File: config.mk
export PLATFORM = asap7
export DESIGN_NAME = mem_sram_controller
export DESIGN_NICKNAME = d
export VERILOG_FILES = /design/src/rtl/mem_sram_controller.sv
export SDC_FILE = /design/constraint.sdc
export NUM_CORES = 1
export LEC_CHECK = 0
export BUFFER_PORTS_ARGS = -buffer_cell BUFx2_ASAP7_75t_R
export CELL_PAD_IN_SITES_DETAIL_PLACEMENT = 1
export CELL_PAD_IN_SITES_GLOBAL_PLACEMENT = 1
export CORE_MARGIN = 2
export CORE_UTILIZATION = 41
export CORNER = BC
export CTS_CLUSTER_SIZE = 24
export DETAILED_ROUTE_END_ITERATION = 10
export PLACE_DENSITY = 0.92
export SYNTH_ARGS = -nofsm -noshare
export SYNTH_HDL_FRONTEND = slang
export SYNTH_SLANG_ARGS = --single-unit
File: constraint.sdc
# times in ps, capacitances in fF
create_clock -name clk -period 203 [get_ports clk]
set_clock_uncertainty 15 [all_clocks]
set_input_delay 20.3 -clock clk [delete_from_list [all_inputs] [get_ports clk]]
set_output_delay 20.3 -clock clk [all_outputs]
set_load 5 [all_outputs]
File: src/rtl/mem_sram_controller.sv
// rtl/mem_sram_controller.sv - sequences a 32-bit MEM-stage access as two 16-bit async SRAM accesses
module mem_sram_controller #(
  parameter int WAIT_CYCLES = 1,
  parameter int ADDR_BASE   = 1024,
  parameter int SRAM_AW     = 18
) (
  input  logic               clk,
  input  logic               rst,
  input  logic               mem_r_en_in,
  input  logic               mem_w_en_in,
  input  logic [31:0]        address_in,
  input  logic [31:0]        write_data_in,
  output logic [31:0]        read_data_out,
  output logic               ready_out,
  output logic [SRAM_AW-1:0] sram_addr_out,
  output logic [15:0]        sram_dq_out,
  output logic               sram_dq_oe_out,
  input  logic [15:0]        sram_dq_in,
  output logic               sram_we_n_out,
  output logic               sram_oe_n_out
);

  localparam logic [3:0]  LP_WAIT = 4'(WAIT_CYCLES);
  localparam logic [31:0] LP_BASE = 32'(ADDR_BASE);

  typedef enum logic [1:0] {
    S_IDLE = 2'd0,
    S_LO   = 2'd1,
    S_HI   = 2'd2,
    S_DONE = 2'd3
  } state_t;

  state_t             r_state;
  state_t             w_state_nxt;
  logic [3:0]         r_cnt;
  logic [3:0]         w_cnt_nxt;
  logic [SRAM_AW-2:0] r_word;
  logic [31:0]        r_wdata;
  logic               r_is_write;
  logic [31:0]        r_rdata;

  logic               w_req;
  logic               w_last;
  logic               w_latch;
  logic               w_strobe;
  logic [31:0]        w_offset;
  logic [SRAM_AW-2:0] w_word;
  logic               w_unused;

  assign w_req    = mem_r_en_in | mem_w_en_in;
  assign w_offset = address_in - LP_BASE;
  assign w_word   = w_offset[SRAM_AW:2];
  // Byte-lane bits and address bits beyond the SRAM are intentionally dropped.
  assign w_unused = &{1'b0, w_offset[31:SRAM_AW+1], w_offset[1:0]};
  assign w_last   = (r_cnt == LP_WAIT);
  assign w_latch  = (r_state == S_IDLE) && w_req;
  // Write strobe waits one cycle for address setup, unless the phase is a single cycle.
  assign w_strobe = (r_cnt != 4'd0) || (WAIT_CYCLES == 0);

  assign ready_out     = ((r_state == S_IDLE) && !w_req) || (r_state == S_DONE);
  assign read_data_out = r_rdata;

  // State and phase counter register.
  always_ff @(posedge clk or negedge rst) begin
    if (!rst) begin
      r_state <= S_IDLE;
      r_cnt   <= 4'd0;
    end else begin
      r_state <= w_state_nxt;
      r_cnt   <= w_cnt_nxt;
    end
  end

  // Latch the request in IDLE so later input changes cannot disturb the access.
  always_ff @(posedge clk or negedge rst) begin
    if (!rst) begin
      r_word     <= '0;
      r_wdata    <= 32'd0;
      r_is_write <= 1'b0;
    end else if (w_latch) begin
      r_word     <= w_word;
      r_wdata    <= write_data_in;
      r_is_write <= mem_w_en_in;
    end
  end

  // Capture each read half on the last cycle of its phase; writes leave it untouched.
  always_ff @(posedge clk or negedge rst) begin
    if (!rst) begin
      r_rdata <= 32'd0;
    end else if (!r_is_write && w_last) begin
      if (r_state == S_LO) begin
        r_rdata[15:0] <= sram_dq_in;
      end else if (r_state == S_HI) begin
        r_rdata[31:16] <= sram_dq_in;
      end
    end
  end

  // Next-state logic and SRAM pin decode from state and latched registers only.
  always_comb begin
    w_state_nxt    = r_state;
    w_cnt_nxt      = r_cnt;
    sram_addr_out  = '0;
    sram_dq_out    = 16'd0;
    sram_dq_oe_out = 1'b0;
    sram_we_n_out  = 1'b1;
    sram_oe_n_out  = 1'b1;
    case (r_state)
      S_IDLE: begin
        if (w_req) begin
          w_state_nxt = S_LO;
          w_cnt_nxt   = 4'd0;
        end
      end
      S_LO: begin
        sram_addr_out = {r_word, 1'b0};
        if (r_is_write) begin
          sram_dq_oe_out = 1'b1;
          sram_dq_out    = r_wdata[15:0];
          sram_we_n_out  = !w_strobe;
        end else begin
          sram_oe_n_out = 1'b0;
        end
        if (w_last) begin
          w_state_nxt = S_HI;
          w_cnt_nxt   = 4'd0;
        end else begin
          w_cnt_nxt = r_cnt + 4'd1;
        end
      end
      S_HI: begin
        sram_addr_out = {r_word, 1'b1};
        if (r_is_write) begin
          sram_dq_oe_out = 1'b1;
          sram_dq_out    = r_wdata[31:16];
          sram_we_n_out  = !w_strobe;
        end else begin
          sram_oe_n_out = 1'b0;
        end
        if (w_last) begin
          w_state_nxt = S_DONE;
          w_cnt_nxt   = 4'd0;
        end else begin
          w_cnt_nxt = r_cnt + 4'd1;
        end
      end
      S_DONE: begin
        w_state_nxt = S_IDLE;
        w_cnt_nxt   = 4'd0;
      end
      default: begin
        w_state_nxt = S_IDLE;
        w_cnt_nxt   = 4'd0;
      end
    endcase
  end

endmodule

==> results of run 1 <==
[per-layer routing]
layer | track usage | vias up | routed length (um)
M4 | 0.0506 | 85 | 386
M3 | 0.227 | 615 | 1420
M5 | 0.0320 | 0 | 88
M6 | 0 | 0 | 0
M7 | 0 | - | 0
M2 | 0.193 | 3662 | 889
M1 | - | 2169 | -
[kinds of logic after synthesis]
family | synth area share
AOI/OAI and AO/OA | 0.186
xor gates and xnor gates | 0.0103
buffers and inverters | 0.0776
DFF | 0.524
other | 0.000687
and+or+nand+nor | 0.202
[cell type report]
type	instances	share of cell area
clock buffer	14	0.0142
multi-input combinational	258	0.261
timing repair buffer	390	0.326
tie	88	0.0367
sequential	88	0.318
clock inverter	2	0.00153
inverter	41	0.0178
tap	90	0.0250
[worst max-delay path by stage]
stage / startpoint / to / slack (ps) / cells after the start
after global routing: r_state[0] / sram_dq_out[2] / -50 / 6
after global placement: r_cnt[3] / read_data_out[28] / 6 / 5
after floorplan: r_cnt[1] / read_data_out[11] / 10 / 6
after CTS: r_state[0] / sram_dq_out[7] / -38 / 6
after detailed placement: r_cnt[3] / read_data_out[28] / 4 / 5
final: r_state[0] / sram_dq_out[2] / -45 / 6
[cells in the final DEF (no fill, tap or decap), types with 3 or more instances in the layout]
master | Yosys | routed
XNOR2x2 | 3 | 3
NOR2x2 | 0 | 18
NAND2x2 | 1 | 17
AND2x2 | 19 | 18
BUFx4 | 0 | 12
OAI22x1 | 16 | 16
INVx3 | 1 | 3
NOR2x1 | 63 | 45
AND3x1 | 7 | 7
NAND2x1 | 39 | 23
BUFx4f | 1 | 4
INVx1 | 39 | 38
AOI21x1 | 9 | 9
AO21x1 | 46 | 46
TIEHIx1 | 1 | 88
OA21x2 | 35 | 35
BUFx12f | 2 | 6
BUFx2 | 7 | 300
OAI21x1 | 4 | 4
BUFx6f | 8 | 53
DFFASRHQNx1 | 88 | 88
BUFx3 | 9 | 26
[report_power, final]
group	switching [uW]	total [uW]	internal, uW
logic	1660	3250	1590
registers	377	1500	1130
clock network	234	408	175
total	2270	5160	2890
[what timing repair did]
item,in CTS,in global routing
setup buffers,7,14
hold endpoints to repair,101,42
pin swaps,12,10
gates cloned,2,8
gates resized for setup,114,66
setup endpoints to repair,41,106
hold buffers,152,45
[critical path, stage by stage (launching register included)]
cell and delay, ps:
DFFASRHQNx1 61, BUFx3 23, NAND2x2 11, BUFx6f 18, OAI22x1 12, AND2x2 18, BUFx6f 14
[metrics by stage]
step	instances	cell area (um^2)	setup TNS [ps]
after global routing	971	105	-2348
after floorplan	502	67.5	0
after global placement	728	79.9	0
final	971	105	-2055
after detailed placement	728	79.9	0
after CTS	905	96.8	-1333
[flip-flops by register name, indices dropped and copies added, names as in the netlist]
| signal | flops |
|---|---|
| r_cnt | 4 |
| read_data_out | 32 |
| r_word | 17 |
| r_state | 2 |
| r_wdata | 32 |
| r_is_write | 1 |
==> qor.yml, run 1 <==
worst_hold_path:
  hold_end: "r_word[9]"
  min_path_type: "primary input to flip-flop"
  hold_depth: 4
  worstHoldStart: "address_in[11]"
cts:
  cts_tree: "done"
  cts_made_buffers: 9
  worstSkewPairLatency_ps: 50
  clock_sinks: 88
  cts_max_level: 3
  clockBufferDepth: 2
  root_buffer: "BUFx4"
  clkTransAtPathRegs_ps: 21
global_routing:
  grt_start_max_net_pins: 27
  grt_usage: 0.104
  grt_overflow: 0
  grt_pass1_vias: 5798
  grt_pass1_wl_um: 3430
cells_and_area:
  multi_input_area_um2: 27.4
  area_growth_pct: 64.8
  register_area_um2: 33.4
  final_layout_size_suffix_gt1_frac: 0.580
  diodes: 0
  n_fill_cell: 1218
  nets: 960
  final_util: 0.698
sta:
  finalCritPeriodShare: 1.22
  hold_ws_ps: 1.57
  finalWorstSetupSlack_ps: -44.7
  slew_headroom: 0.769
  setup_violations: 100
  period_needed_ps: 248
  hold_viol: 0
  max_freq_mhz: 4040
  max_slew.worst_pin.slew_ps: 73.9
  final-max-slew-violation-count: 0
  rsz0062_at_grt: "true"
yosys:
  synth-seq-cells: 88
  ys_seq_area_frac: 0.524
  synth_top_area_frac: 0.524
  synth_ff_type: "DFFASRHQNx1"
  ys_types: 32
  netlist_top_cells_count: "88 x DFFASRHQNx1, 63 x NOR2x1, 46 x AO21x1"
  ys_warn_count: 1
  synth_cells: 415
  synth.cell_area_um2: 63.7
  synth_top_cells_by_area: "DFFASRHQNx1 52%, NOR2x1 8.7%, AO21x1 6.3%, OA21x2 5.6%, NAND2x1 5.4%"
  ys_async_sr_fraction: 1.00
  syn_area_per_cell_um2: 0.153
  yosysMostFrequentCell: "DFFASRHQNx1"
  yosysTopAreaCell: "DFFASRHQNx1"
die:
  die_y_um: 16.5
  initial_utilization: 0.424
  die_w_um: 16.5
  core_area_um2: 150
  rows: 45
  io_pins: 154
  die-area_um2: 271
route:
  post-route-drc-count: 0
  vias: 6531
  ant_nets: 0
  wirelength_um: 2780
  drt_iter0_drc: 123
  via_per_inst: 6.73
  avgRoutedWirePerCell_um: 2.87
  dr.pass1.iters: 3
placement:
  port_buffers: 138
  dp_slack_ps: 3.79
  place_congestion: 0.568
  hpwl_um: 1280
pwr:
  total_power_uw: 5160
  p_leak_uw: 0.0574
  pwr_density_cell_nw_per_um2: 49200
  ir_drop_uv: 13300
critical_path:
  ff2ff_setup_slack_ps: -20
  reg2reg_from: "r_state[0]"
  crit_path_end_kind: "output pin"
  rr_worst_depth: 6
  start_kind: "flip-flop"
  path_class: "flip-flop to output pin"
  cp.required_ps: 168
  rr_endpoint: "read_data_out[31]"
  cp_max_fo: 8
  arrival_ps: 212
outcome:
  outcome: "finished, violations left"
  violations: "setup timing"
run:
  maxCapViolations: 0
(Power assumes the default switching activity.)
==> inputs of run 2 (changes only) <==
- PLACE_DENSITY: 0.92 -> 0.93
==> qor.yml, run 2 (same netlist as run 1, synthesis figures left out) <==
outcome:
  outcome: "finished, violations left"
  violations: "setup timing"
cts:
  cts_made_buffers: 9
  cts_max_level: 3
  clockBufferDepth: 2
  cts_tree: "done"
  clkTransAtPathRegs_ps: 25
  worstSkewPairLatency_ps: 50
  root_buffer: "BUFx4"
  clock_sinks: 88
cells_and_area:
  final_common_cell: "BUFx2"
  area_growth_pct: 65.8
  nets: 964
  final_cells: 975
  mostFrequentLayoutCells: "301 x BUFx2, 88 x DFFASRHQNx1, 88 x TIEHIx1, 46 x AO21x1, 44 x BUFx6f"
  diodes: 0
  final_layout_size_suffix_gt1_frac: 0.593
  finish.instance_area_um2: 106
sta:
  max_freq_mhz: 4090
  fin_setup_tns_ps: -2073
  setup_violations: 110
  finalCritPeriodShare: 1.20
  max_slew.worst_pin.slew_ps: 71.0
  final-max-slew-violation-count: 0
  rsz0062_at_grt: "true"
  finalWorstSetupSlack_ps: -41.2
  slew_headroom: 0.778
  period_needed_ps: 244
  hold_viol: 0
global_routing:
  grt_pass1_vias: 5712
  use_m4: 0.0456
  busiest_layer: "M3"
  grt_start_max_net_pins: 38
  grt_use_m3: 0.216
  grt_overflow: 0
  m2_usage: 0.201
  grt_pass1_wl_um: 3370
  grt_usage: 0.101
pwr:
  p_clk_frac: 0.079
  p_leak_uw: 0.0579
  pwr_density_cell_nw_per_um2: 49000
  p_int_uw: 2860
  p_seq_frac: 0.292
  switching_power_uw: 2310
  ir_drop_uv: 10600
  switching_share: 0.447
  total_power_uw: 5170
  combPwrFrac: 0.630
die:
  core_area_um2: 150
  die_y_um: 16.5
  die-area_um2: 271
  die_w_um: 16.5
  io_pins: 154
  rows: 45
  initial_utilization: 0.424
critical_path:
  cp_cell_sequence: "BUFx6f > BUFx6f > NAND2x2 > BUFx6f > OAI22x1 > AND2x2 > BUFx6f"
  start_kind: "flip-flop"
  crit_buf_inv: 4
  cp.required_ps: 168
  arrival_ps: 209
  path_class: "flip-flop to output pin"
  cp_max_fo: 8
  crit_slowest_cell: "DFFASRHQNx1"
  max_stage_delay_ps: 46
  cp_top_family: "buffers and inverters"
  crit_path_end_kind: "output pin"
  cp_common_cell: "BUFx6f"
route:
  drt_iter0_drc: 155
  avgRoutedWirePerCell_um: 2.95
  post-route-drc-count: 0
  via_per_inst: 6.78
  wl_m3_um: 1420
  wirelength_um: 2880
  ant_nets: 0
  vias: 6611
  wl_m4_um: 413
  wl_m2_um: 939
  dr.pass1.iters: 4
placement:
  port_buffers: 138
  dp_slack_ps: 1.58
  dpl_cell_area_um2: 80.1
  hpwl_um: 1260
  dp.cells: 730
  place_congestion: 0.560
worst_hold_path:
  min_path_type: "primary input to flip-flop"
run:
  maxCapViolations: 0
[run 2: worst paths after layout]
| path | slack, ps | to | depth (start not counted) | from |
|---|---|---|---|---|
| hold / removal | 2 | r_wdata[7] | 5 | write_data_in[7] |
| hold reg to reg | 30 | r_word[12] | 1 | r_word[12] |
| max in group asynchronous | 135 | r_word[14] | 5 | rst |
| min in group asynchronous | 6 | r_word[9] | 5 | rst |
| setup reg to reg | -22 | r_wdata[4] | 8 | r_state[1] |
| setup / recovery | -41 | sram_dq_out[9] | 7 | r_state[0] |
[run 2: layout make-up]
class / count / area, um^2
fillers: 1205 / 44.7
repair buffers: 394 / 34.2
flip-flops and latches: 88 / 33.4
multi-input cells: 258 / 28.0
tie cells: 88 / 3.85
well taps: 90 / 2.62
inverters: 41 / 1.85
clock buffers: 11 / 1.22
clock inverters: 5 / 0.365
[run 2: what timing repair did]
action / in CTS / in global routing
hold buffers: 153 / 45
gates cloned: 1 / 14
setup buffers: 7 / 10
hold endpoints to repair: 103 / 48
pin swaps: 8 / 13
endpoints found under the setup margin: 49 / 95
gates resized for setup: 68 / 113
[run 2: worst reg2reg max path: cells and delay by family (launching register included)]
| kind | cells | stage delay (ps) |
|---|---|---|
| compound gates | 2 | 49 |
| flops | 1 | 46 |
| simple gates | 1 | 15 |
| buf+inv | 5 | 89 |
[run 2: layer usage]
layer / up-vias / part of all wire
M1: 2176 / -
M2: 3671 / 0.33
M3: 665 / 0.49
M4: 99 / 0.14
M5: 0 / 0.038
M6: 0 / 0
M7: - / 0
[run 2: stage by stage]
stage                util  hold slack, ps
floorplan               -           -11.6
global placement    0.533            16.8
detailed placement  0.533            17.8
CTS                 0.634           -13.8
global route        0.702            1.29
finish              0.702            2.15
[run 2: power groups by stage]
| stage | sequential (uW) | combinational (uW) | clock [uW] |
|---|---|---|---|
| after global placement | 1430 | 2340 | 0 |
| after detailed placement | 1440 | 2380 | 0 |
| final | 1510 | 3260 | 408 |
| after floorplan | 1390 | 1840 | 0 |
| after global routing | 1520 | 3340 | 420 |
| after CTS | 1410 | 2690 | 393 |
==> inputs of run 3 (changes only) <==
- SKIP_LAST_GASP: default -> 1
==> qor.yml, run 3 (same netlist as run 1, synthesis figures left out) <==
route:
  dr.pass1.iters: 4
  wl_m4_um: 403
  post-route-drc-count: 0
  via_per_inst: 6.73
  wl_m2_um: 902
  vias: 6533
  wl_m3_um: 1440
  drt_iter0_drc: 141
  wirelength_um: 2840
  avgRoutedWirePerCell_um: 2.92
  ant_nets: 0
pwr:
  switching_share: 0.447
  combPwrFrac: 0.623
  pwr_density_cell_nw_per_um2: 48600
  p_seq_frac: 0.295
  p_int_uw: 2770
  p_clk_frac: 0.082
  ir_drop_uv: 8990
  p_leak_uw: 0.0556
  switching_power_uw: 2240
cts:
  cts_tree: "done"
  worstSkewPairLatency_ps: 51
  root_buffer: "BUFx4"
  cts_made_buffers: 9
  clock_sinks: 88
  cts_max_level: 3
  clkTransAtPathRegs_ps: 22
  clockBufferDepth: 2
cells_and_area:
  final_layout_size_suffix_gt1_frac: 0.569
  diodes: 0
  nets: 960
  finish.instance_area_um2: 103
  area_growth_pct: 62.0
  final_common_cell: "BUFx2"
  n_fill_cell: 1205
  final_util: 0.686
  mostFrequentLayoutCells: "302 x BUFx2, 88 x DFFASRHQNx1, 88 x TIEHIx1, 55 x NOR2x1, 46 x AO21x1"
die:
  io_pins: 154
  initial_utilization: 0.424
  rows: 45
  die_y_um: 16.5
  core_area_um2: 150
  die-area_um2: 271
  die_w_um: 16.5
critical_path:
  crit_slowest_cell: "DFFASRHQNx1"
  crit_path_end_kind: "output pin"
  path_depth: 5
  start_kind: "flip-flop"
  cp_max_fo: 8
  arrival_ps: 207
  rr_worst_depth: 8
  cp_common_cell: "BUFx3"
  cp_cell_sequence: "BUFx3 > XNOR2x2 > BUFx6f > NOR2x1 > BUFx3"
  cp_top_family: "buffers and inverters"
  cp.required_ps: 168
  max_stage_delay_ps: 47
  path_class: "flip-flop to output pin"
  crit_buf_inv: 3
sta:
  max_freq_mhz: 4130
  setup_violations: 109
  finalCritPeriodShare: 1.19
  finalWorstSetupSlack_ps: -39.3
  period_needed_ps: 242
  rsz0062_at_grt: "true"
  final-max-slew-violation-count: 0
  slew_headroom: 0.767
  hold_viol: 0
  max_slew.worst_pin.slew_ps: 74.6
outcome:
  violations: "setup timing"
  outcome: "finished, violations left"
run:
  maxCapViolations: 0
global_routing:
  grt_overflow: 0
  grt_usage: 0.103
  grt_pass1_wl_um: 3430
  grt_pass1_vias: 5764
  grt_start_max_net_pins: 38
worst_hold_path:
  hold_depth: 5
  min_path_type: "primary input to flip-flop"
placement:
  place_congestion: 0.560
  dpl_cell_area_um2: 80.1
  dp_slack_ps: 1.58
  port_buffers: 138
  hpwl_um: 1260
[run 3: cell count changes in the layout (fill, tap and decap cells not counted), moves of 5 or more]
cell	before	now
NOR2x1	29	55
NOR2x2	34	8
NAND2x1	28	22
NAND2x2	12	18
BUFx6f	44	39
[run 3: power by group through the flow]
stage	Clock (uW)	Sequential [uW]	Combinational (uW)
2_1_floorplan	0	1390	1840
3_3_place_gp	0	1430	2340
3_5_place_dp	0	1440	2380
4_1_cts	393	1410	2650
5_1_grt	425	1490	3200
6_report	410	1480	3120
[run 3: metal layers]
metal  share of wire  up-vias  track usage
M7                 0        -            0
M1                 -     2168            -
M6                 0        0            0
M3              0.51      704        0.218
M4              0.14       83       0.0458
M2              0.32     3578        0.205
M5             0.033        0       0.0333
[run 3: layout make-up]
cell class,count,area (um^2),area share
inverters,41,1.85,0.0180
tie cells,88,3.85,0.0373
clock inverters,5,0.365,0.00353
clock buffers,11,1.22,0.0119
flip-flops and latches,88,33.4,0.323
repair buffers,390,33.0,0.320
well taps,90,2.62,0.0254
multi-input cells,258,26.9,0.260
[run 3: worst paths after layout]
| kind | slack, ps | from | endpoint |
|---|---|---|---|
| worst min register to register | 27 | r_word[14] | r_word[14] |
| worst max register to register | -19 | r_state[0] | read_data_out[4] |
| worst min-delay path | 0.8 | address_in[13] | r_word[11] |
| min in group asynchronous | 8 | rst | read_data_out[20] |
| worst max-delay path | -39 | r_state[1] | sram_addr_out[11] |
| max in group asynchronous | 133 | rst | r_word[13] |
[run 3: repair_timing]
item                       in CTS  in global routing
hold buffers                  152                 45
pin swaps                       7                  9
setup buffers                   7                 10
resized for setup              57                 86
hold endpoints to repair      103                 48
cloned                          1                 11
setup endpoints to repair      49                 97
[run 3: per-stage QoR]
stage	instances	total power (uW)	hold WS [ps]	setup TNS [ps]
2_1_floorplan	502	3230	-11.6	0
3_3_place_gp	730	3770	16.8	0
3_5_place_dp	730	3820	17.8	0
4_1_cts	906	4460	-13.8	-1221
5_1_grt	971	5120	0.210	-2323
6_report	971	5010	0.781	-1918
[run 3: worst register-to-register path: cells and delay by family, from the launching register on]
family | cells | stage delay [ps]
AOI/OAI and AO/OA | 1 | 17
DFF | 1 | 45
buffers and inverters | 5 | 79
and+or+nand+nor | 2 | 54
